`src/rtl/wall_pkg.sv`:
```
// Shared constants, state encoding and helpers for the wall datapath, height generator
// and renderer.
package wall_pkg;

  localparam int unsigned SCREEN_W    = 160;
  localparam int unsigned SCREEN_H    = 120;
  localparam int unsigned WALL_WIDTH  = 4;
  localparam int unsigned HOLE_HEIGHT = 50;

  localparam logic [2:0] WALL_COLOUR = 3'b010;
  localparam logic [2:0] BG_COLOUR   = 3'b000;

  localparam int unsigned XW   = 8;
  localparam int unsigned YW   = 7;
  localparam int unsigned CW   = 3;
  localparam int unsigned ColW = $clog2(WALL_WIDTH);

  localparam logic [YW-1:0] HOLE_Y_MAX = YW'(SCREEN_H - HOLE_HEIGHT);

  typedef enum logic [1:0] {
    StIdle,
    StErase,
    StDraw,
    StFinish
  } wall_state_e;

  // Keeps the whole hole on screen.
  function automatic logic [YW-1:0] clamp_hole(input logic [YW-1:0] hy);
    return (hy > HOLE_Y_MAX) ? HOLE_Y_MAX : hy;
  endfunction

endpackage

```
`src/rtl/wall_renderer_if.sv`:
```
// Frame request and pixel-output bundle between a frame controller and the wall renderer.
interface wall_renderer_if;

  logic                       start;
  logic [wall_pkg::XW-1:0]    wall_x;
  logic [wall_pkg::YW-1:0]    hole_y;
  logic [wall_pkg::XW-1:0]    x;
  logic [wall_pkg::YW-1:0]    y;
  logic [wall_pkg::CW-1:0]    colour;
  logic                       plot;
  logic                       busy;
  logic                       done;

  modport master (
    output start, wall_x, hole_y,
    input  x, y, colour, plot, busy, done
  );

  modport slave (
    input  start, wall_x, hole_y,
    output x, y, colour, plot, busy, done
  );

endinterface

```
`src/rtl/pixel_scan_counter.sv`:
```
// Row-major scan over a WALL_WIDTH x SCREEN_H strip; column is the inner loop and the
// counter wraps to the origin after the last pixel.
module pixel_scan_counter
  import wall_pkg::*;
(
  input  logic            clk_i,
  input  logic            rst_ni,
  input  logic            clear_i,
  input  logic            en_i,
  output logic [ColW-1:0] col_o,
  output logic [YW-1:0]   row_o,
  output logic            last_o
);

  logic [ColW-1:0] col_q, col_d;
  logic [YW-1:0]   row_q, row_d;
  logic            col_last, row_last;

  assign col_last = (col_q == ColW'(WALL_WIDTH - 1));
  assign row_last = (row_q == YW'(SCREEN_H - 1));
  assign last_o   = col_last && row_last;
  assign col_o    = col_q;
  assign row_o    = row_q;

  always_comb begin
    col_d = col_q;
    row_d = row_q;
    if (clear_i) begin
      col_d = '0;
      row_d = '0;
    end else if (en_i) begin
      if (col_last) begin
        col_d = '0;
        row_d = row_last ? '0 : row_q + YW'(1);
      end else begin
        col_d = col_q + ColW'(1);
      end
    end
  end

  always_ff @(posedge clk_i) begin
    if (!rst_ni) begin
      col_q <= '0;
      row_q <= '0;
    end else begin
      col_q <= col_d;
      row_q <= row_d;
    end
  end

endmodule

```
`src/rtl/wall_renderer.sv`:
```
// Renders one frame of the wall: erases the previous wall strip, then draws the new one
// with its hole, emitting one registered pixel per cycle to the VGA adapter.
module wall_renderer
  import wall_pkg::*;
(
  input  logic           clk,
  input  logic           resetn,
  wall_renderer_if.slave bus
);

  wall_state_e     state_q;
  logic [XW-1:0]   cur_x_q, prev_x_q;
  logic [YW-1:0]   cur_hole_q;
  logic            prev_valid_q;
  logic            handoff_q;

  logic [XW-1:0]   x_q;
  logic [YW-1:0]   y_q;
  logic [CW-1:0]   colour_q;
  logic            plot_q, busy_q, done_q;

  logic [ColW-1:0] col;
  logic [YW-1:0]   row;
  logic            last;

  logic            scanning;
  logic            scan_clear;
  logic [XW-1:0]   base_x;
  logic [XW:0]     sum;
  logic            in_hole;
  logic            pix_plot;
  logic [CW-1:0]   pix_colour;

  pixel_scan_counter u_scan (
    .clk_i   (clk),
    .rst_ni  (resetn),
    .clear_i (scan_clear),
    .en_i    (scanning),
    .col_o   (col),
    .row_o   (row),
    .last_o  (last)
  );

  // The handoff cycle after ERASE emits nothing and restarts the scan for DRAW.
  always_comb begin
    scanning   = ((state_q == StErase) && !handoff_q) || (state_q == StDraw);
    scan_clear = (state_q == StIdle) || (state_q == StFinish) || handoff_q;
    base_x     = (state_q == StErase) ? prev_x_q : cur_x_q;
    sum        = {1'b0, base_x} + {{(XW + 1 - ColW){1'b0}}, col};
    in_hole    = (state_q == StDraw) && (row >= cur_hole_q) &&
                 (row < cur_hole_q + YW'(HOLE_HEIGHT));
    pix_plot   = scanning && (sum < (XW + 1)'(SCREEN_W)) && !in_hole;
    pix_colour = (state_q == StErase) ? BG_COLOUR : WALL_COLOUR;
  end

  always_ff @(posedge clk) begin
    if (!resetn) begin
      state_q      <= StIdle;
      cur_x_q      <= '0;
      prev_x_q     <= '0;
      cur_hole_q   <= '0;
      prev_valid_q <= 1'b0;
      handoff_q    <= 1'b0;
      x_q          <= '0;
      y_q          <= '0;
      colour_q     <= '0;
      plot_q       <= 1'b0;
      busy_q       <= 1'b0;
      done_q       <= 1'b0;
    end else begin
      done_q <= 1'b0;
      plot_q <= pix_plot;
      if (scanning) begin
        x_q      <= sum[XW-1:0];
        y_q      <= row;
        colour_q <= pix_colour;
      end

      unique case (state_q)
        StIdle: begin
          if (bus.start) begin
            cur_x_q    <= bus.wall_x;
            cur_hole_q <= clamp_hole(bus.hole_y);
            busy_q     <= 1'b1;
            state_q    <= prev_valid_q ? StErase : StDraw;
          end
        end
        StErase: begin
          if (handoff_q) begin
            handoff_q <= 1'b0;
            state_q   <= StDraw;
          end else if (last) begin
            handoff_q <= 1'b1;
          end
        end
        StDraw: begin
          if (last) begin
            done_q  <= 1'b1;
            state_q <= StFinish;
          end
        end
        StFinish: begin
          prev_x_q     <= cur_x_q;
          prev_valid_q <= 1'b1;
          busy_q       <= 1'b0;
          state_q      <= StIdle;
        end
        default: state_q <= StIdle;
      endcase
    end
  end

  assign bus.x      = x_q;
  assign bus.y      = y_q;
  assign bus.colour = colour_q;
  assign bus.plot   = plot_q;
  assign bus.busy   = busy_q;
  assign bus.done   = done_q;

endmodule

```
`src/flat_wrapper.sv`:
```
// flat-port wrapper written by rule: the top's interface ports become plain ports
module wall_renderer_flat import wall_pkg::*;
  (clk, resetn, bus_start, bus_wall_x, bus_hole_y, bus_x, bus_y, bus_colour, bus_plot, bus_busy, bus_done);
  wall_renderer_if bus_i ();
  input  logic clk;
  input  logic resetn;
  input wire logic [$bits(bus_i.start)-1:0] bus_start;
  input wire logic [$bits(bus_i.wall_x)-1:0] bus_wall_x;
  input wire logic [$bits(bus_i.hole_y)-1:0] bus_hole_y;
  output wire logic [$bits(bus_i.x)-1:0] bus_x;
  output wire logic [$bits(bus_i.y)-1:0] bus_y;
  output wire logic [$bits(bus_i.colour)-1:0] bus_colour;
  output wire logic [$bits(bus_i.plot)-1:0] bus_plot;
  output wire logic [$bits(bus_i.busy)-1:0] bus_busy;
  output wire logic [$bits(bus_i.done)-1:0] bus_done;
  assign bus_i.start = bus_start;
  assign bus_i.wall_x = bus_wall_x;
  assign bus_i.hole_y = bus_hole_y;
  assign bus_x = bus_i.x;
  assign bus_y = bus_i.y;
  assign bus_colour = bus_i.colour;
  assign bus_plot = bus_i.plot;
  assign bus_busy = bus_i.busy;
  assign bus_done = bus_i.done;
  wall_renderer u_core (.clk(clk), .resetn(resetn), .bus(bus_i));
endmodule
```
`config.mk`:
```
export PLATFORM = ihp-sg13g2
export DESIGN_NAME = wall_renderer_flat
export DESIGN_NICKNAME = d
export VERILOG_FILES = /design/src/rtl/wall_pkg.sv /design/src/rtl/wall_renderer_if.sv /design/src/rtl/pixel_scan_counter.sv /design/src/rtl/wall_renderer.sv /design/src/flat_wrapper.sv
export SDC_FILE = /design/constraint.sdc
export NUM_CORES = 1
export LEC_CHECK = 0
export BUFFER_PORTS_ARGS = -buffer_cell sg13g2_buf_2
export CAP_MARGIN = 20
export CORE_MARGIN = 35
export CORE_UTILIZATION = 45
export DETAILED_ROUTE_END_ITERATION = 10
export PLACE_DENSITY = 0.65
export SLEW_MARGIN = 15
export SYNTH_ARGS = -nofsm -noshare
export SYNTH_HDL_FRONTEND = slang
export SYNTH_SLANG_ARGS = --single-unit
export TNS_END_PERCENT = 10
```
`constraint.sdc`:
```
create_clock -name clk -period 1.6 [get_ports clk]
set_input_delay 0.32 -clock clk [delete_from_list [all_inputs] [get_ports clk]]
set_output_delay 0.32 -clock clk [all_outputs]
set_load 0.01 [all_outputs]
```
`ihp-sg13g2_excerpts/config.mk`:
```
# From ihp-sg13g2/config.mk (excerpt)
# A value set with ?= is a default, which the design's own settings replace.
export DONT_USE_CELLS += \
sg13g2_lgcp_1 \
sg13g2_sighold \
sg13g2_slgcp_1 \
sg13g2_dfrbp_2
export MIN_ROUTING_LAYER    ?= Metal2
export MAX_ROUTING_LAYER    ?= Metal5
```
`ihp-sg13g2_excerpts/tech.lef`:
```
# From ihp-sg13g2/lef/sg13g2_tech.lef (excerpt)
LAYER Metal1
  TYPE ROUTING ;
  DIRECTION HORIZONTAL ;
  PITCH 0.42 ;
  WIDTH 0.16 ;
END Metal1
LAYER Metal2
  TYPE ROUTING ;
  DIRECTION VERTICAL ;
  PITCH 0.48 ;
  WIDTH 0.20 ;
END Metal2
LAYER Metal3
  TYPE ROUTING ;
  DIRECTION HORIZONTAL ;
  PITCH 0.42 ;
  WIDTH 0.20 ;
END Metal3
LAYER Metal4
  TYPE ROUTING ;
  DIRECTION VERTICAL ;
  PITCH 0.48 ;
  WIDTH 0.20 ;
END Metal4
LAYER Metal5
  TYPE ROUTING ;
  DIRECTION HORIZONTAL ;
  PITCH 0.42 ;
  WIDTH 0.20 ;
END Metal5
# From ihp-sg13g2/lef/sg13g2_stdcell.lef (excerpt)
SITE CoreSite
  CLASS CORE ;
  SIZE 0.48 BY 3.78 ;
END CoreSite
```
`ihp-sg13g2_excerpts/setRC.tcl`:
```
# From ihp-sg13g2/setRC.tcl (excerpt)
# Resistance in kohm and capacitance in pF, per um of wire. Final timing uses extracted values instead.
set_layer_rc -layer Metal2 -resistance 2.53519E-03 -capacitance 1.69121E-04
set_layer_rc -layer Metal3 -resistance 1.54329E-03 -capacitance 1.82832E-04
set_layer_rc -layer Metal4 -resistance 6.31424E-04 -capacitance 1.66454E-04
set_layer_rc -layer Metal5 -resistance 6.84051E-04 -capacitance 8.57431E-05
set_wire_rc -signal -resistance 2.07259E-03 -capacitance 1.73072E-04
set_wire_rc -clock -resistance 2.48603E-03 -capacitance 1.44812E-04
```
`ihp-sg13g2_excerpts/cells.lib`:
```
/* Parts of the Liberty data used for synthesis and timing (excerpt, values as in the source). It
   holds, for a selection of cell families, the type with the most total area after synthesis of run
   1. It also covers part of the worst setup path after synthesis of run 1. Some of that path's arcs
   have their delay table, in full. Where several tables fit an arc's edges, the slowest sets its
   delay; tables that set no delay on this path are left out. Further tables are examples, with
   their first few index points only. Everything else is left out. */
/* ihp-sg13g2/lib/sg13g2_stdcell_typ_1p20V_25C.lib */
library (sg13g2_stdcell_typ_1p20V_25C) {
  delay_model : table_lookup;
  capacitive_load_unit (1,pf);
  leakage_power_unit : "1pW";
  time_unit : "1ns";
  voltage_unit : "1V";
  input_threshold_pct_fall : 50;
  input_threshold_pct_rise : 50;
  nom_temperature : 25;
  nom_voltage : 1.2;
  output_threshold_pct_fall : 50;
  output_threshold_pct_rise : 50;
  slew_lower_threshold_pct_fall : 20;
  slew_lower_threshold_pct_rise : 20;
  slew_upper_threshold_pct_fall : 80;
  slew_upper_threshold_pct_rise : 80;
  operating_conditions (sg13g2_stdcell_typ_1p20V_25C) {
    process : 1;
    temperature : 25;
    voltage : 1.2;
  }
  power_lut_template (POWER_7x7ds1) {
    variable_1 : input_transition_time;
    variable_2 : total_output_net_capacitance;
  }
  lu_table_template (TIMING_DELAY_7x7ds1) {
    variable_1 : input_net_transition;
    variable_2 : total_output_net_capacitance;
  }
  power_lut_template (passive_POWER_7x1ds1) {
    variable_1 : input_transition_time;
  }
  cell (sg13g2_a21oi_1) {
    area : 9.072;
    cell_leakage_power : 114.477;
    pin (Y) {
      direction : "output";
      function : "!((A1*A2)+B1)";
      max_capacitance : 0.3;
      internal_power () {
        related_pin : "B1";
        rise_power (POWER_7x7ds1) {
          index_1 ("0.0186, 0.0966, 0.174");
          index_2 ("0.001, 0.0234");
          values ( \
            "0.00220478, 0.00264468", \
            "0.00214634, 0.00240001", \
            "0.00229774, 0.00232475" \
          );
        }
      }
    }
    pin (A1) {
      direction : "input";
      capacitance : 0.00301392;
    }
    pin (A2) {
      direction : "input";
      capacitance : 0.00304949;
    }
    pin (B1) {
      direction : "input";
      capacitance : 0.00287829;
    }
  }
  cell (sg13g2_a221oi_1) {
    area : 14.5152;
    pin (Y) {
      direction : "output";
      function : "!((A1*A2)+(B1*B2)+C1)";
      max_capacitance : 0.3;
      timing () {
        related_pin : "B2";
        timing_sense : negative_unate;
        timing_type : combinational;
        when : "(A1 * !A2 * B1 * !C1)";
        cell_rise (TIMING_DELAY_7x7ds1) {
          index_1 ("0.0186, 0.0966, 0.174, 0.3294, 0.6408, 1.263, 2.5074");
          index_2 ("0.001, 0.0234, 0.039, 0.0648, 0.108, 0.18, 0.3");
          values ( \
            "0.107336, 0.3069, 0.444153, 0.670791, 1.05023, 1.68157, 2.73412", \
            "0.136267, 0.33759, 0.475176, 0.70241, 1.08132, 1.71433, 2.76564", \
            "0.157489, 0.364341, 0.502094, 0.729024, 1.10886, 1.74051, 2.79396", \
            "0.190059, 0.415989, 0.55627, 0.784059, 1.16386, 1.79589, 2.8489", \
            "0.23475, 0.5061, 0.657984, 0.894278, 1.27707, 1.90975, 2.9628", \
            "0.292029, 0.639331, 0.81966, 1.08393, 1.48967, 2.13348, 3.18669", \
            "0.375875, 0.83052, 1.06028, 1.38107, 1.84952, 2.54799, 3.6347" \
          );
        }
      }
    }
    pin (A1) {
      direction : "input";
      capacitance : 0.00296655;
    }
    pin (A2) {
      direction : "input";
      capacitance : 0.00300247;
    }
    pin (B1) {
      direction : "input";
      capacitance : 0.00292453;
    }
    pin (B2) {
      direction : "input";
      capacitance : 0.00302059;
    }
    pin (C1) {
      direction : "input";
      capacitance : 0.0028559;
    }
  }
  cell (sg13g2_dfrbpq_1) {
    area : 48.9888;
    cell_leakage_power : 510.516;
    pin (Q) {
      direction : "output";
      function : "IQ";
      max_capacitance : 0.3;
      timing () {
        related_pin : "CLK";
        timing_sense : non_unate;
        timing_type : rising_edge;
        cell_rise (TIMING_DELAY_7x7ds1) {
          index_1 ("0.0186, 0.0966, 0.174, 0.3294, 0.6408, 1.263, 2.5074");
          index_2 ("0.001, 0.0234, 0.039, 0.0648, 0.108, 0.18, 0.3");
          values ( \
            "0.156312, 0.221556, 0.264872, 0.336742, 0.456284, 0.655461, 0.98727", \
            "0.193883, 0.259702, 0.303134, 0.374646, 0.494267, 0.693571, 1.02603", \
            "0.219552, 0.28525, 0.328671, 0.400172, 0.519756, 0.718981, 1.05283", \
            "0.258003, 0.323679, 0.367198, 0.438686, 0.558207, 0.75734, 1.0894", \
            "0.313349, 0.378983, 0.422406, 0.494019, 0.613563, 0.812697, 1.14462", \
            "0.389671, 0.455303, 0.498808, 0.570266, 0.689911, 0.889149, 1.22102", \
            "0.492522, 0.55849, 0.601935, 0.673454, 0.793027, 0.992345, 1.32417" \
          );
        }
      }
    }
    pin (CLK) {
      direction : "input";
      capacitance : 0.00276968;
      internal_power () {
        rise_power (passive_POWER_7x1ds1) {
          index_1 ("0.0186, 0.0966, 0.174");
          values ( \
            "0.0110468, 0.0106605, 0.0106869" \
          );
        }
      }
    }
    pin (D) {
      direction : "input";
      capacitance : 0.00141962;
    }
    pin (RESET_B) {
      direction : "input";
      capacitance : 0.00508666;
    }
    ff (IQ,IQN) {
      clear : "RESET_B'";
      clocked_on : "CLK";
      next_state : "D";
    }
  }
  cell (sg13g2_nand2_1) {
    area : 7.2576;
    cell_leakage_power : 81.2456;
    pin (Y) {
      direction : "output";
      function : "!(A*B)";
      max_capacitance : 0.3;
    }
    pin (A) {
      direction : "input";
      capacitance : 0.00288593;
    }
    pin (B) {
      direction : "input";
      capacitance : 0.00297812;
    }
  }
  cell (sg13g2_nor3_2) {
    area : 16.3296;
    pin (Y) {
      direction : "output";
      function : "!(A+B+C)";
      max_capacitance : 0.6;
      timing () {
        related_pin : "A";
        timing_sense : negative_unate;
        timing_type : combinational;
        cell_fall (TIMING_DELAY_7x7ds1) {
          index_1 ("0.0186, 0.0966, 0.174, 0.3294, 0.6408, 1.263, 2.5074");
          index_2 ("0.001, 0.0468, 0.078, 0.1296, 0.216, 0.36, 0.6");
          values ( \
            "0.0262725, 0.0810748, 0.116136, 0.173623, 0.269644, 0.42869, 0.693746", \
            "0.0566135, 0.128272, 0.165481, 0.22373, 0.319471, 0.478643, 0.74375", \
            "0.0743555, 0.164919, 0.207855, 0.270521, 0.368586, 0.527861, 0.792652", \
            "0.0987933, 0.220839, 0.274707, 0.350323, 0.459083, 0.62431, 0.890151", \
            "0.131998, 0.302776, 0.376038, 0.474456, 0.609862, 0.800712, 1.08347", \
            "0.173993, 0.417637, 0.521407, 0.656807, 0.839378, 1.0822, 1.41932", \
            "0.224347, 0.56549, 0.717142, 0.913593, 1.16654, 1.502, 1.94158" \
          );
        }
      }
    }
    pin (A) {
      direction : "input";
      capacitance : 0.00575969;
    }
    pin (B) {
      direction : "input";
      capacitance : 0.0057518;
    }
    pin (C) {
      direction : "input";
      capacitance : 0.00557185;
    }
  }
}
```
* After elaboration in Yosys (flattened, before gate mapping) *
Index checks and enable logic that the tools add are counted.

word-level totals
  flip-flop bits (word level) = 57
  input bits = 18
  output and inout bits = 21
  logic and storage cells = 64

operators by class
  add/subtract/negate cells = 4
  order comparisons = 4
  equality and inequality tests = 8
  multiplexer cells = 14
  bitwise gates (word level) = 1
  reduce and logical (&&, ||, !) cells = 19

operators by type and width
  kind                 number
  $mux 7               2
  $mux 2               6
  $add 8x2->9          1
  $lt 9x8->1 const B   1
  $mux 8               1
  $pmux 2 s4           1
  $reduce_and 2->1     4
  $add 7x1->7 const B  1
  $add 7x6->7 const B  1
  $eq 7x7->1 const B   1
  $ge 7x7->1           1
  $gt 7x7->1 const B   1
  $lt 7x7->1           1
  $eq 2x2->1 const B   3
  $logic_and 1x1->1    6
  $ne 2x1->1 const B   2
  $logic_or 1x1->1     3
  $mux 1               3
  $reduce_and 3->1     1
  $add 2x1->2 const B  1
  $eq 2x1->1 const B   1
  $logic_not 1->1      2
  $logic_not 2->1      1
  $ne 2x2->1 const B   1
  4 further kinds      4

* Longest topological paths before layout *
Gate-level depths: netlist of run 1.

  depth after elaboration = 6
  mapped depth = 9
  depth with buffers taken out = 6

* Modules after synthesis *
From an unflattened synthesis of run 1, not the netlist that was laid out.

second synthesis, totals
  cells, all modules = 372
  area total of the unflattened synthesis = 5,720.7 sq um

modules (own cells, without submodules)
  module              times used  cells an instance  area an instance (sq um)  sequential area each (sq um)
  wall_renderer       1           321                4,860.6                   2,253.5
  pixel_scan_counter  1           51                 860.0                     440.9

* Worst setup path after synthesis of run 1 *
No wires, ideal clock.

  path kind = register to register
  start = register u_core.state_q[0]
  end = register u_core.plot_q, in the netlist u_core.bus.plot
  library setup time = 0.138 ns
  arrival time = 1.060 ns
  required time = 1.462 ns
  setup slack = 0.402 ns
  cell stages (with the launch flop) = 9
  buffers on the path = 2
  period minus slack after synthesis = 1.198 ns
  cells stage by stage = dfrbpq_1 -> buf_8 -> nor2b_1 -> buf_4 -> mux2_2 -> nor2_2 -> nor3_2 -> or3_1 -> a221oi_1

on the way
  cells in the longest elaborated chain, start to end = 6
  elaborated cells on any way between the ends = 12
  those cells by class = add/sub: 1; order compare: 1; eq/ne: 2; mux: 1; reduce/logical: 7

ends and longest elaborated chain
  what                      line                                      text
  start: declaration        wall_renderer.sv:11                       wall_state_e state_q;
  start signal: assignment  wall_renderer.sv:58                       state_q <= StIdle;
  start signal: assignment  wall_renderer.sv:85                       state_q <= prev_valid_q ? StErase : StDraw;
  start signal: assignment  wall_renderer.sv:91                       state_q <= StDraw;
  $eq 2x1->1                wall_renderer.sv:46, wall_renderer.sv:48
  $mux 8                    wall_renderer.sv:48                       base_x = (state_q == StErase) ? prev_x_q : cur_x_q;
  $add 8x2->9               wall_renderer.sv:49                       sum = {1'b0, base_x} + {{(XW + 1 - ColW){1'b0}}, col};
  $lt 9x8->1                wall_renderer.sv:52                       pix_plot = scanning && (sum < (XW + 1)'(SCREEN_W)) && !in_hole;
  $logic_and 1x1->1         wall_renderer.sv:52
  $logic_and 1x1->1 (*)     wall_renderer.sv:52
  end signal: assignment    wall_renderer.sv:72                       plot_q <= pix_plot;
  end: declaration          wall_renderer.sv:20                       logic plot_q, busy_q, done_q;

Mark *: on every way between the ends. The rest lies on a longest branch, timed or not.
A chain may end at the register's enable or synchronous reset.

* Final worst setup path of run 1 *
  start = register u_core.state_q[1]
  end = register u_core.plot_q, in the netlist u_core.bus.plot

Same word-level chain as after synthesis.

* Cells and area after synthesis of run 1, for the excerpt's cell types *
instances and area
  cell type         number  area (sq um)
  dfrbpq_1          55      2,694.4
  a21oi_1           47      426.4
  nand2_1           57      413.7
  a221oi_1          6       87.1
  nor3_2            1       16.3
  other types (30)  197     1,952.1
  total             363     5,590.0

* Cell delays on the worst setup path before layout of run 1 *
No wires, ideal clock.

launch
  path kind = register to register
  launch clock arrival = 0.0000 ns

arc by arc
  cell type  arc       edges         input transition (ns)  load (pF)  arc delay (ns)
  dfrbpq_1   CLK to Q  rise to rise  0.0000                 0.0087     0.1698
  buf_8      A to X    rise to rise  0.0467                 0.0246     0.0788
  nor2b_1    B_N to Y  rise to rise  0.0270                 0.0039     0.0923
  buf_4      A to X    rise to rise  0.0518                 0.0361     0.1175
  mux2_2     S to X    rise to fall  0.0535                 0.0142     0.1976
  nor2_2     A to Y    fall to rise  0.0534                 0.0146     0.0925
  nor3_2     A to Y    rise to fall  0.0829                 0.0109     0.0662
  or3_1      C to X    fall to fall  0.0443                 0.0030     0.1286
  a221oi_1   B2 to Y   fall to rise  0.0343                 0.0014     0.1168

at the end point
  arrival time = 1.0600 ns
  required time = 1.4620 ns
  setup slack = 0.4020 ns

==> results.ini, run 1 <==
[layout]
layout-drive-gt1-share_pct = 11.8
nFillCells = 705
fin_cells = 468
fin_nets = 487
finish.instance_area_um2 = 6420
synthToLayoutAreaGrowth_pct = 14.8
ff_latch_area_um2 = 2690
multiInputGateArea_um2 = 2560
n_antenna_cell = 0

[timing]
period_minus_slack_ns = 1.36
skew_ns = 0.00580
fin_ws_ns = 0.235
worst_slew_margin_rel_pct = 85.1
max_freq_mhz = 733
setup-violations-final = 0
finalHoldViolations = 0
finalCritPeriodShare_pct = 85.3
rsz0062_at_grt = false
drv_fanout = 0
tightest_slew_ns = 0.374
tns_ns = 0
finalMaxSlewViolations = 0

[clock_tree]
htreeDepth = 3
postCtsSetupBuffers = 0
clock-sinks = 55
cts_root_buf = buf_4
clkLatencyLatePin_ns = 0.24
clk_path_buf_depth = 2
tritoncts = done
path_clk_slew_ns = 0.05
cts_made_buffers = 9
cts_hold_buf = 0
cts_resized = 0

[routing]
finalWirelength_mm = 10.3
drt-pass1-iter-count = 4
num_vias = 2589
antenna_left = 0
vias_per_cell = 5.53
drc = 0
avgRoutedWirePerCell_um = 21.9
drtIter0Drc = 115

[outcome]
status = finished, final reports clean

[floorplan]
num_io_pins = 39
core_area_um2 = 11800
nWellTaps = 0
die_area_um2 = 32900
die_x_um = 181
initial_utilization_pct = 47.4
row_count = 28
die_h_um = 181

[critical_path]
r2r_end = u_core.bus.plot$_SDFF_PN0_
criticalPathCategory = flip-flop to flip-flop
crit_required_ns = 1.69
end_kind = flip-flop
r2r_slack_ns = 0.24
reg2reg_from = u_core.state_q[1]$_SDFFE_PN0P_
critPathLaunchType = flip-flop
crit_arrival_ns = 1.45
r2r_cells = 7
path_max_fanout = 8

[global_route]
grt_max_degree = 9
track_usage_pct = 4.17
grt_pass1_vias = 2672
overflow = 0
grt_pass1_wl_mm = 16.1
antenna_found_initial = 0

[place]
dp.cells = 458
dpl_cell_area_um2 = 6280
io_buffers = 36
dp_hpwl_mm = 8.31
place_congestion = 0.510
place_ws_ns = 0.256

[power_and_ir_drop]
finalPower_uw = 2590
p_per_area_nw_per_um2 = 404
peakVddDrop_uv = 13100
p_leak_uw = 0.351

[yosys]
syn_area_um2 = 5590
yosysSeqAreaShare_pct = 48.2
postSynthCellCount = 363
synth_seq_cells = 55
yosysWarnings = 1
synth_cell_type_count = 35
synth_area_per_cell_um2 = 15.4

[run]
cap_violations = 0

[hold_path]
hp-class = input pin to flip-flop
hp-start = bus_wall_x[2]
min_to = u_core.cur_x_q[2]$_SDFFE_PN0P_
hold_depth = 3

cell families after synthesis:
| kind of cell | after synthesis | synth area share [%] |
|---|---|---|
| multiplexers | 11 | 3.64 |
| flip-flops | 55 | 48.2 |
| buffers and inverters | 40 | 5.81 |
| other | 2 | 0.260 |
| XOR/XNOR | 11 | 2.86 |
| AND/OR/NAND/NOR | 160 | 24.2 |
| AO/OA/AOI/OAI | 84 | 15.0 |
routing by layer:
metal	up-vias	global-route usage [%]	routed length, um
Metal5	-	0	0
Metal1	1425	-	-
Metal4	0	0	60
Metal3	18	7.62	5120
Metal2	1146	9.14	5070
worst max-delay path, cell delays in order (launching register included):
cell,delay (ns)
dfrbpq_1,0.22
nand2b_2,0.11
buf_1,0.19
mux2_2,0.25
nor2_2,0.10
nor3_2,0.08
or3_1,0.14
a221oi_1,0.14
sequential cells by signal, indices dropped and copies added (netlist names):
register,cells
u_core.prev_valid_q,1
u_core.bus.plot,1
u_core.handoff_q,1
u_core.u_scan.row_o,7
u_core.bus.done,1
u_core.state_q,2
u_core.bus.x,8
u_core.cur_hole_q,7
u_core.u_scan.col_o,2
u_core.bus.busy,1
u_core.bus.colour,1
u_core.cur_x_q,8
u_core.prev_x_q,8
u_core.bus.y,7
synthesized netlist by cell type:
cell,n,share of area [%]
tiehi,1,0.13
o21ai_1,18,2.9
a22oi_1,4,0.78
nand2b_2,1,0.26
xnor2_1,6,1.6
buf_8,3,1.3
nor2b_1,5,0.81
nand3_1,19,3.1
nand2b_1,9,1.5
mux2_2,2,0.71
or4_1,1,0.26
nor2_2,2,0.39
buf_1,17,2.2
nand4_1,5,0.97
a21oi_1,47,7.6
or2_1,3,0.49
buf_4,2,0.52
nor2_1,29,3.8
buf_2,1,0.16
mux2_1,9,2.9
nand2_1,57,7.4
nor3_2,1,0.29
nand3b_1,2,0.45
xor2_1,5,1.3
or3_1,3,0.68
a221oi_1,6,1.6
tielo,1,0.13
a21o_1,7,1.6
and2_1,10,1.6
dfrbpq_1,55,48
and3_1,2,0.45
a21oi_2,2,0.52
nor3_1,9,1.5
nor4_1,2,0.39
inv_1,17,1.7
power breakdown:
part	switching [uW]	internal, uW
combinational	112	67.6
clock	286	210
sequential	20.7	1890
per-stage QoR:
step / util, % / hold slack [ns]
2_1_floorplan: - / 0.277
3_3_place_gp: 53.3 / 0.281
3_5_place_dp: 53.3 / 0.282
4_1_cts: 54.5 / 0.240
5_1_grt: 54.5 / 0.234
6_report: 54.5 / 0.253
cells in the final DEF, fill, tap and decap left out:
master,netlist,routed
nor3_1,9,9
nor3_2,1,1
or3_1,3,3
nor2_1,29,29
buf_4,2,9
a21oi_1,47,47
a21oi_2,2,2
nand2b_1,9,9
nand2b_2,1,1
nor2b_1,5,5
mux2_1,9,9
buf_1,17,25
nand2_1,57,57
xnor2_1,6,6
and2_1,10,10
nor4_1,2,2
xor2_1,5,5
a22oi_1,4,4
nand4_1,5,5
tiehi,1,55
o21ai_1,18,18
or4_1,1,1
or2_1,3,3
buf_2,1,38
nor2_2,2,2
and3_1,2,2
dfrbpq_1,55,55
a221oi_1,6,6
nand3_1,19,19
mux2_2,2,2
a21o_1,7,7
tielo,1,2
nand3b_1,2,2
inv_1,17,18
how the worst max path moves through the flow:
| stage | startpoint | to | slack [ns] | depth (start not counted) |
|---|---|---|---|---|
| 3_3_place_gp | u_core.state_q[1]$_SDFFE_PN0P_ | u_core.bus.x[7]$_SDFFE_PN0P_ | 0.30 | 7 |
| 6_report | u_core.state_q[1]$_SDFFE_PN0P_ | u_core.bus.plot$_SDFF_PN0_ | 0.24 | 7 |
| 3_5_place_dp | u_core.state_q[1]$_SDFFE_PN0P_ | u_core.bus.plot$_SDFF_PN0_ | 0.26 | 7 |
| 5_1_grt | u_core.state_q[1]$_SDFFE_PN0P_ | u_core.bus.plot$_SDFF_PN0_ | 0.14 | 7 |
| 2_1_floorplan | u_core.state_q[0]$_SDFFE_PN0P_ | u_core.bus.plot$_SDFF_PN0_ | 0.40 | 8 |
| 4_1_cts | u_core.state_q[1]$_SDFFE_PN0P_ | u_core.bus.plot$_SDFF_PN0_ | 0.24 | 7 |
final cells by class:
type,count,share of cell area [%]
Timing Repair Buffer,63,8.20
Clock inverter,1,0.0848
Tie cell,57,6.44
Clock buffer,9,2.04
Sequential cell,55,42.0
Multi-Input combinational cell,266,39.8
Inverter,17,1.44
(Power assumes the default switching activity.)
==> run 2, diff against run 1 <==
Settings changed: SETUP_SLACK_MARGIN set to 0.4.
==> run 2 against run 1 <==
  * Register-to-register slack improved by 0.13 ns
  * Critical path depth rose by 1
  * Total power rose by 0.43%
  * Via count rose by 1.9%
  * Sequential power barely moved
  * Sequential share of layout area fell by 1.0 points
  * Clock skew barely moved
  * Global-route usage barely moved
  * Highest routed layer unchanged
  * Fmax rose by 11%
  * Largest cell class unchanged
==> results.ini, run 2 (synthesis results as in run 1) <==
[critical_path]
cp_slowest_cell = dfrbpq_2
crit_chain = nand2b_2 > buf_8 > mux2_2 > nor2_2 > buf_1 > nor3_1 > xnor2_1 > o21ai_1
crit_arrival_ns = 1.35  ; -0.10 ns
crit_required_ns = 1.72  ; +0.03 ns
crit_cells = 8  ; +1
end_kind = flip-flop
r2r_cells = 8  ; +1
cp.buffers_inverters = 2  ; +1
critPathLaunchType = flip-flop
slowest_delay_ns = 0.20  ; -0.05 ns
path_max_fanout = 8  ; unchanged
cpLargestDelayFamily = simple AND/OR/NAND/NOR gates
criticalPathCategory = flip-flop to flip-flop

[power_and_ir_drop]
p_per_area_nw_per_um2 = 394  ; -2.5%
p_leak_uw = 0.343  ; -2.3%
peakVddDrop_uv = 13100  ; +0.17%

[timing]
finalCritPeriodShare_pct = 77.0  ; -8.3 points
period_minus_slack_ns = 1.23  ; -0.133 ns
skew_ns = 0.00574  ; -0.0000558 ns
tns_ns = 0  ; unchanged
tightest_slew_ns = 0.352  ; -0.0220 ns
setup-violations-final = 0  ; unchanged
finalMaxSlewViolations = 0  ; unchanged
fin_ws_ns = 0.368  ; +0.133 ns
drv_fanout = 0  ; unchanged
max_freq_mhz = 812  ; +11%
worst_slew_margin_rel_pct = 85.9  ; +0.88 points
rsz0062_at_grt = true
finalHoldViolations = 0  ; unchanged

[routing]
antenna_left = 0  ; unchanged
avgRoutedWirePerCell_um = 21.9  ; about the same
finalWirelength_mm = 10.5  ; +2.3%
drt-pass1-iter-count = 4  ; unchanged
drtIter0Drc = 90  ; -22%
drc = 0  ; unchanged
num_vias = 2639  ; +1.9%
vias_per_cell = 5.51  ; -0.41%

[global_route]
grt_max_degree = 9  ; unchanged
grt_pass1_vias = 2672  ; unchanged
grt_pass1_wl_mm = 16.1  ; +0.27%
track_usage_pct = 4.17  ; +0.0087 points
antenna_found_initial = 0  ; unchanged
overflow = 0  ; unchanged

[floorplan]
num_io_pins = 39  ; unchanged
nWellTaps = 0  ; unchanged
die_x_um = 181  ; unchanged
die_area_um2 = 32900  ; unchanged
initial_utilization_pct = 47.4  ; unchanged
row_count = 28  ; unchanged
die_h_um = 181  ; unchanged
core_area_um2 = 11800  ; unchanged

[run]
cap_violations = 0  ; unchanged

[clock_tree]
tritoncts = done
path_clk_slew_ns = 0.05  ; about the same
clkLatencyLatePin_ns = 0.23  ; about the same
clk_path_buf_depth = 2  ; unchanged
cts_root_buf = buf_4
clock-sinks = 55  ; unchanged
cts_made_buffers = 9  ; unchanged
htreeDepth = 3  ; unchanged

[place]
place_congestion = 0.510  ; unchanged
dp_hpwl_mm = 8.31  ; unchanged
io_buffers = 36  ; unchanged
place_ws_ns = 0.256  ; unchanged

[layout]
final_common_cell = nand2_1
mostFrequentLayoutCells = nand2_1 (57), tiehi (55), dfrbpq_1 (48)
layout-drive-gt1-share_pct = 17.3  ; +5.6 points
synthToLayoutAreaGrowth_pct = 18.3
fin_nets = 498  ; +2.3%
n_antenna_cell = 0  ; unchanged

[hold_path]
hp-class = input pin to flip-flop
hold_depth = 3  ; unchanged

[outcome]
status = finished, final reports clean

-- run 2: changes by cell type in the layout (fill, tap and decap cells not counted), sizes merged --
| cell | delta |
|---|---|
| buf | +11 |
-- run 2: layer usage --
metal	GRT usage (%)	wire length (um)	part of all wire (%)	vias to the layer above
Metal2	9.18	5240	50	1162
Metal3	7.62	5140	49	30
Metal4	0	100	0.95	0
Metal1	-	-	-	1447
Metal5	0	0	0	-
-- run 2: layout make-up --
class	count	area, um2
clock inverters	1	5.44
flip-flops and latches	55	2710
repair buffers	74	640
multi-input cells	266	2620
fillers	688	5170
inverters	17	96.2
clock buffers	9	131
tie cells	57	414
-- run 2: worst min-delay path: cells and delay by family --
| family | cells | cell delay, ns |
|---|---|---|
| AO/OA/AOI/OAI | 1 | 0.04 |
| buffers and inverters | 1 | 0.06 |
| AND/OR/NAND/NOR | 1 | 0.03 |
-- run 2: path summary, 6_finish.rpt --
kind                                     to  slack [ns]                           start
max            u_core.bus.x[4]$_SDFFE_PN0P_        0.37  u_core.state_q[1]$_SDFFE_PN0P_
max reg2reg    u_core.bus.x[4]$_SDFFE_PN0P_        0.37  u_core.state_q[1]$_SDFFE_PN0P_
min          u_core.cur_x_q[2]$_SDFFE_PN0P_        0.25                   bus_wall_x[2]
min reg2reg    u_core.bus.x[4]$_SDFFE_PN0P_        0.29    u_core.bus.x[4]$_SDFFE_PN0P_
-- run 2: through the flow --
step	instance area (um2)	utilization, %	cells	hold WS [ns]	power, uW
floorplan	5990	-	418	0.277	2060
global placement	6280	53.3	458	0.281	2120
detailed placement	6280	53.3	458	0.282	2120
CTS	6460	54.8	468	0.240	2620
global route	6610	56.1	479	0.234	2700
finish	6610	56.1	479	0.253	2600
-- run 2: report_power, final --
part / internal (uW) / total [uW] / switching [uW]
Sequential: 1900 / 1920 / 21.6
Clock: 210 / 497 / 288
Combinational: 72.6 / 187 / 114
-- run 2: repair_timing --
action,CTS,global route
endpoints found under the hold margin,0,0
resized for setup,11,20
setup buffers,0,11
gates cloned,0,0
endpoints found under the setup margin,19,25
hold buffers,0,0
pin swaps,1,9
==> run 3, diff against run 2 <==
Settings changed: ABC_AREA set to 1, PLACE_DENSITY 0.65 to 0.66.
Clock period 1.6 ns to 1.2 ns, I/O delays scaled along.
==> run 3 against run 2 <==
  * The run now ends with setup timing unresolved
  * Via count fell by 3.4%
  * Setup slack worse by 0.37 ns
  * First-iteration DRC count down 6.7%
  * Sequential power rose by 72%
  * Non-clock buffer count rose by 28
  * Critical path type unchanged
==> results.ini, run 3 <==
[timing]
max_freq_mhz = 833  ; +2.6%
fin_ws_ns = -0.000355  ; -0.368 ns
worst_slew_margin_rel_pct = 92.2  ; +6.3 points
tns_ns = -0.000355  ; -0.000355 ns
skew_ns = 0.00726  ; +0.00152 ns
period_minus_slack_ns = 1.20  ; -0.0318 ns
drv_fanout = 0  ; unchanged
finalMaxSlewViolations = 0  ; unchanged
finalHoldViolations = 0  ; unchanged
rsz0062_at_grt = true
tightest_slew_ns = 0.195  ; -0.158 ns
setup-violations-final = 1  ; +1
finalCritPeriodShare_pct = 100  ; +23 points

[floorplan]
initial_utilization_pct = 47.1  ; -0.37 points
die_area_um2 = 31200  ; -5.2%
num_io_pins = 39  ; unchanged
die_h_um = 177  ; -2.6%
core_area_um2 = 10900  ; -7.7%
row_count = 27  ; -3.6%
die_x_um = 177  ; -2.6%
nWellTaps = 0  ; unchanged

[layout]
fin_nets = 508  ; +2.0%
synthToLayoutAreaGrowth_pct = 29.3
utilization_pct = 60.8  ; +4.7 points
mostFrequentLayoutCells = buf_1 (61), tiehi (55), a21oi_1 (46)
layout-drive-gt1-share_pct = 20.0  ; +2.7 points
nFillCells = 619  ; -10%
finish.instance_area_um2 = 6620  ; about the same
ff_latch_area_um2 = 2720  ; +0.54%
multiInputGateArea_um2 = 2110  ; -19%
n_antenna_cell = 0  ; unchanged
final_common_cell = buf_1

[global_route]
track_usage_pct = 4.32  ; +0.14 points
grt_pass1_wl_mm = 15.6  ; -3.3%
use_metal2_pct = 10.1  ; +0.90 points
grt_use_metal3_pct = 7.43  ; -0.19 points
grt_pass1_vias = 2593  ; -3.0%
overflow = 0  ; unchanged
busiest_layer = Metal2
use_metal4_pct = 0  ; unchanged
antenna_found_initial = 0  ; unchanged
grt_max_degree = 9  ; unchanged

[yosys]
syn_area_um2 = 5120  ; -8.4%
synth_ff_type = dfrbpq_1
synth_top_cell_area_share_pct = 52.6  ; +4.4 points
postSynthCellCount = 336  ; -7.4%
yosysTopAreaCell = dfrbpq_1
yosysSeqAreaShare_pct = 52.6  ; +4.4 points
yosysWarnings = 1  ; unchanged
synth_seq_cells = 55  ; unchanged
synth_area_per_cell_um2 = 15.2  ; -1.1%
synthTopCellsByArea = dfrbpq_1 (53%), a21oi_1 (8.7%), o21ai_1 (7.1%)
synth_cell_type_count = 28  ; -20%
yosysMostFrequentCell = dfrbpq_1
synth_common_cells = dfrbpq_1 (55), a21oi_1 (49), nand2_1 (41)

[critical_path]
r2r_slack_ns = -0.0004  ; -0.37 ns
reg2reg_from = u_core.state_q[1]$_SDFFE_PN0P_
r2r_cells = 11  ; +3
cp-endpoint = u_core.bus.x[6]$_SDFFE_PN0P_
end_kind = flip-flop
path_max_fanout = 4  ; -4
r2r_end = u_core.bus.x[6]$_SDFFE_PN0P_
criticalPathCategory = flip-flop to flip-flop
critPathLaunchType = flip-flop
crit_path_start = u_core.state_q[1]$_SDFFE_PN0P_
crit_required_ns = 1.32  ; -0.40 ns
crit_arrival_ns = 1.32  ; -0.03 ns

[clock_tree]
tritoncts = done
path_clk_slew_ns = 0.05  ; about the same
cts_made_buffers = 9  ; unchanged
clk_path_buf_depth = 2  ; unchanged
htreeDepth = 3  ; unchanged
cts_root_buf = buf_4
clkLatencyLatePin_ns = 0.24  ; about the same
clock-sinks = 55  ; unchanged
cts_hold_buf = 0  ; unchanged

[routing]
vias_per_cell = 5.16  ; -6.3%
num_vias = 2550  ; -3.4%
avgRoutedWirePerCell_um = 20.2  ; -7.9%
drt-pass1-iter-count = 4  ; unchanged
drc = 0  ; unchanged
antenna_left = 0  ; unchanged
finalWirelength_mm = 9.96  ; -5.0%
drtIter0Drc = 84  ; -6.7%

[place]
place_congestion = 0.480  ; -5.9%
place_ws_ns = -0.0119  ; -0.268 ns
io_buffers = 36  ; unchanged
dpl_cell_area_um2 = 6110  ; -2.8%
dp_hpwl_mm = 8.01  ; -3.6%

[power_and_ir_drop]
p_per_area_nw_per_um2 = 882  ; +120%
p_leak_uw = 0.292  ; -15%
peakVddDrop_uv = 13800  ; +5.2%

[outcome]
violations = setup timing
status = finished with violations

[hold_path]
hp-class = input pin to flip-flop
hp-start = bus_hole_y[0]

[run]
cap_violations = 0  ; unchanged

==> run 3: cell count changes in the layout (fill, tap and decap cells not counted), sizes merged, moves of 4 or more <==
cell,delta
a22oi,+5
inv,+23
a221oi,-4
mux2,-11
nor2,-6
and2,-8
nand3,-4
nand2,-14
a21o,-4
o21ai,+22
buf,+33
==> run 3: per-layer routing <==
layer / up-vias / wire length [um] / share of wire [%]
Metal3: 24 / 4600 / 46
Metal1: 1427 / - / -
Metal4: 0 / 107 / 1.1
Metal2: 1099 / 5260 / 53
Metal5: - / 0 / 0
==> run 3: cells by family after synthesis <==
family          count (synthesis)  synth area share [%]
simple gates                  113                  18.7
compound gates                105                  19.6
flops                          55                  52.6
buf+inv                        54                  6.81
xor+xnor                        7                  1.99
other cells                     2                 0.284
==> run 3: worst min path at each step <==
stage / endpoint / slack (ns) / depth (start not counted)
after detailed placement: u_core.bus.colour[1]$_SDFFE_PN0P_ / 0.30 / 2
after floorplan: u_core.u_scan.col_o[1]$_SDFFE_PP0P_ / 0.27 / 2
after global placement: u_core.bus.colour[1]$_SDFFE_PN0P_ / 0.29 / 2
after CTS: u_core.cur_hole_q[0]$_SDFFE_PN0P_ / 0.18 / 3
after global routing: u_core.cur_hole_q[0]$_SDFFE_PN0P_ / 0.17 / 3
final: u_core.cur_hole_q[0]$_SDFFE_PN0P_ / 0.19 / 3
==> run 3: where the power goes <==
group	switching [uW]	internal (uW)
logic	973	845
clock network	387	326
registers	186	3120
total	1550	4290
==> run 3: per-stage QoR <==
step           std cells  hold WS, ns  power [uW]
3_5_place_dp         463        0.296        4880
3_3_place_gp         463        0.295        4830
4_1_cts              488        0.181        5640
6_report             494        0.192        5830
5_1_grt              494        0.172        6170
2_1_floorplan        391        0.274        4240
==> run 3: final cells by class <==
class / count / area share, %
repair buffers: 102 / 14.4
inverters: 40 / 3.65
clock inverters: 1 / 0.0823
flip-flops and latches: 55 / 41.1
tie cells: 57 / 6.25
clock buffers: 14 / 2.52
multi-input cells: 225 / 31.9
==> run 3: what timing repair did <==
action	CTS	global route
resized for setup	11	31
setup endpoints to repair	54	71
setup buffers	10	6
pin swaps	11	7
==> run 3: critical path, cell delays in order (launching register included) <==
cell and delay (ns):
dfrbpq_2 0.22, inv_8 0.03, nand2_2 0.06, nand2_2 0.07, a21oi_2 0.09, a21oi_2 0.07
nor4_2 0.16, buf_1 0.10, nand3_1 0.09, buf_1 0.09, nand2_1 0.04, a21oi_1 0.05
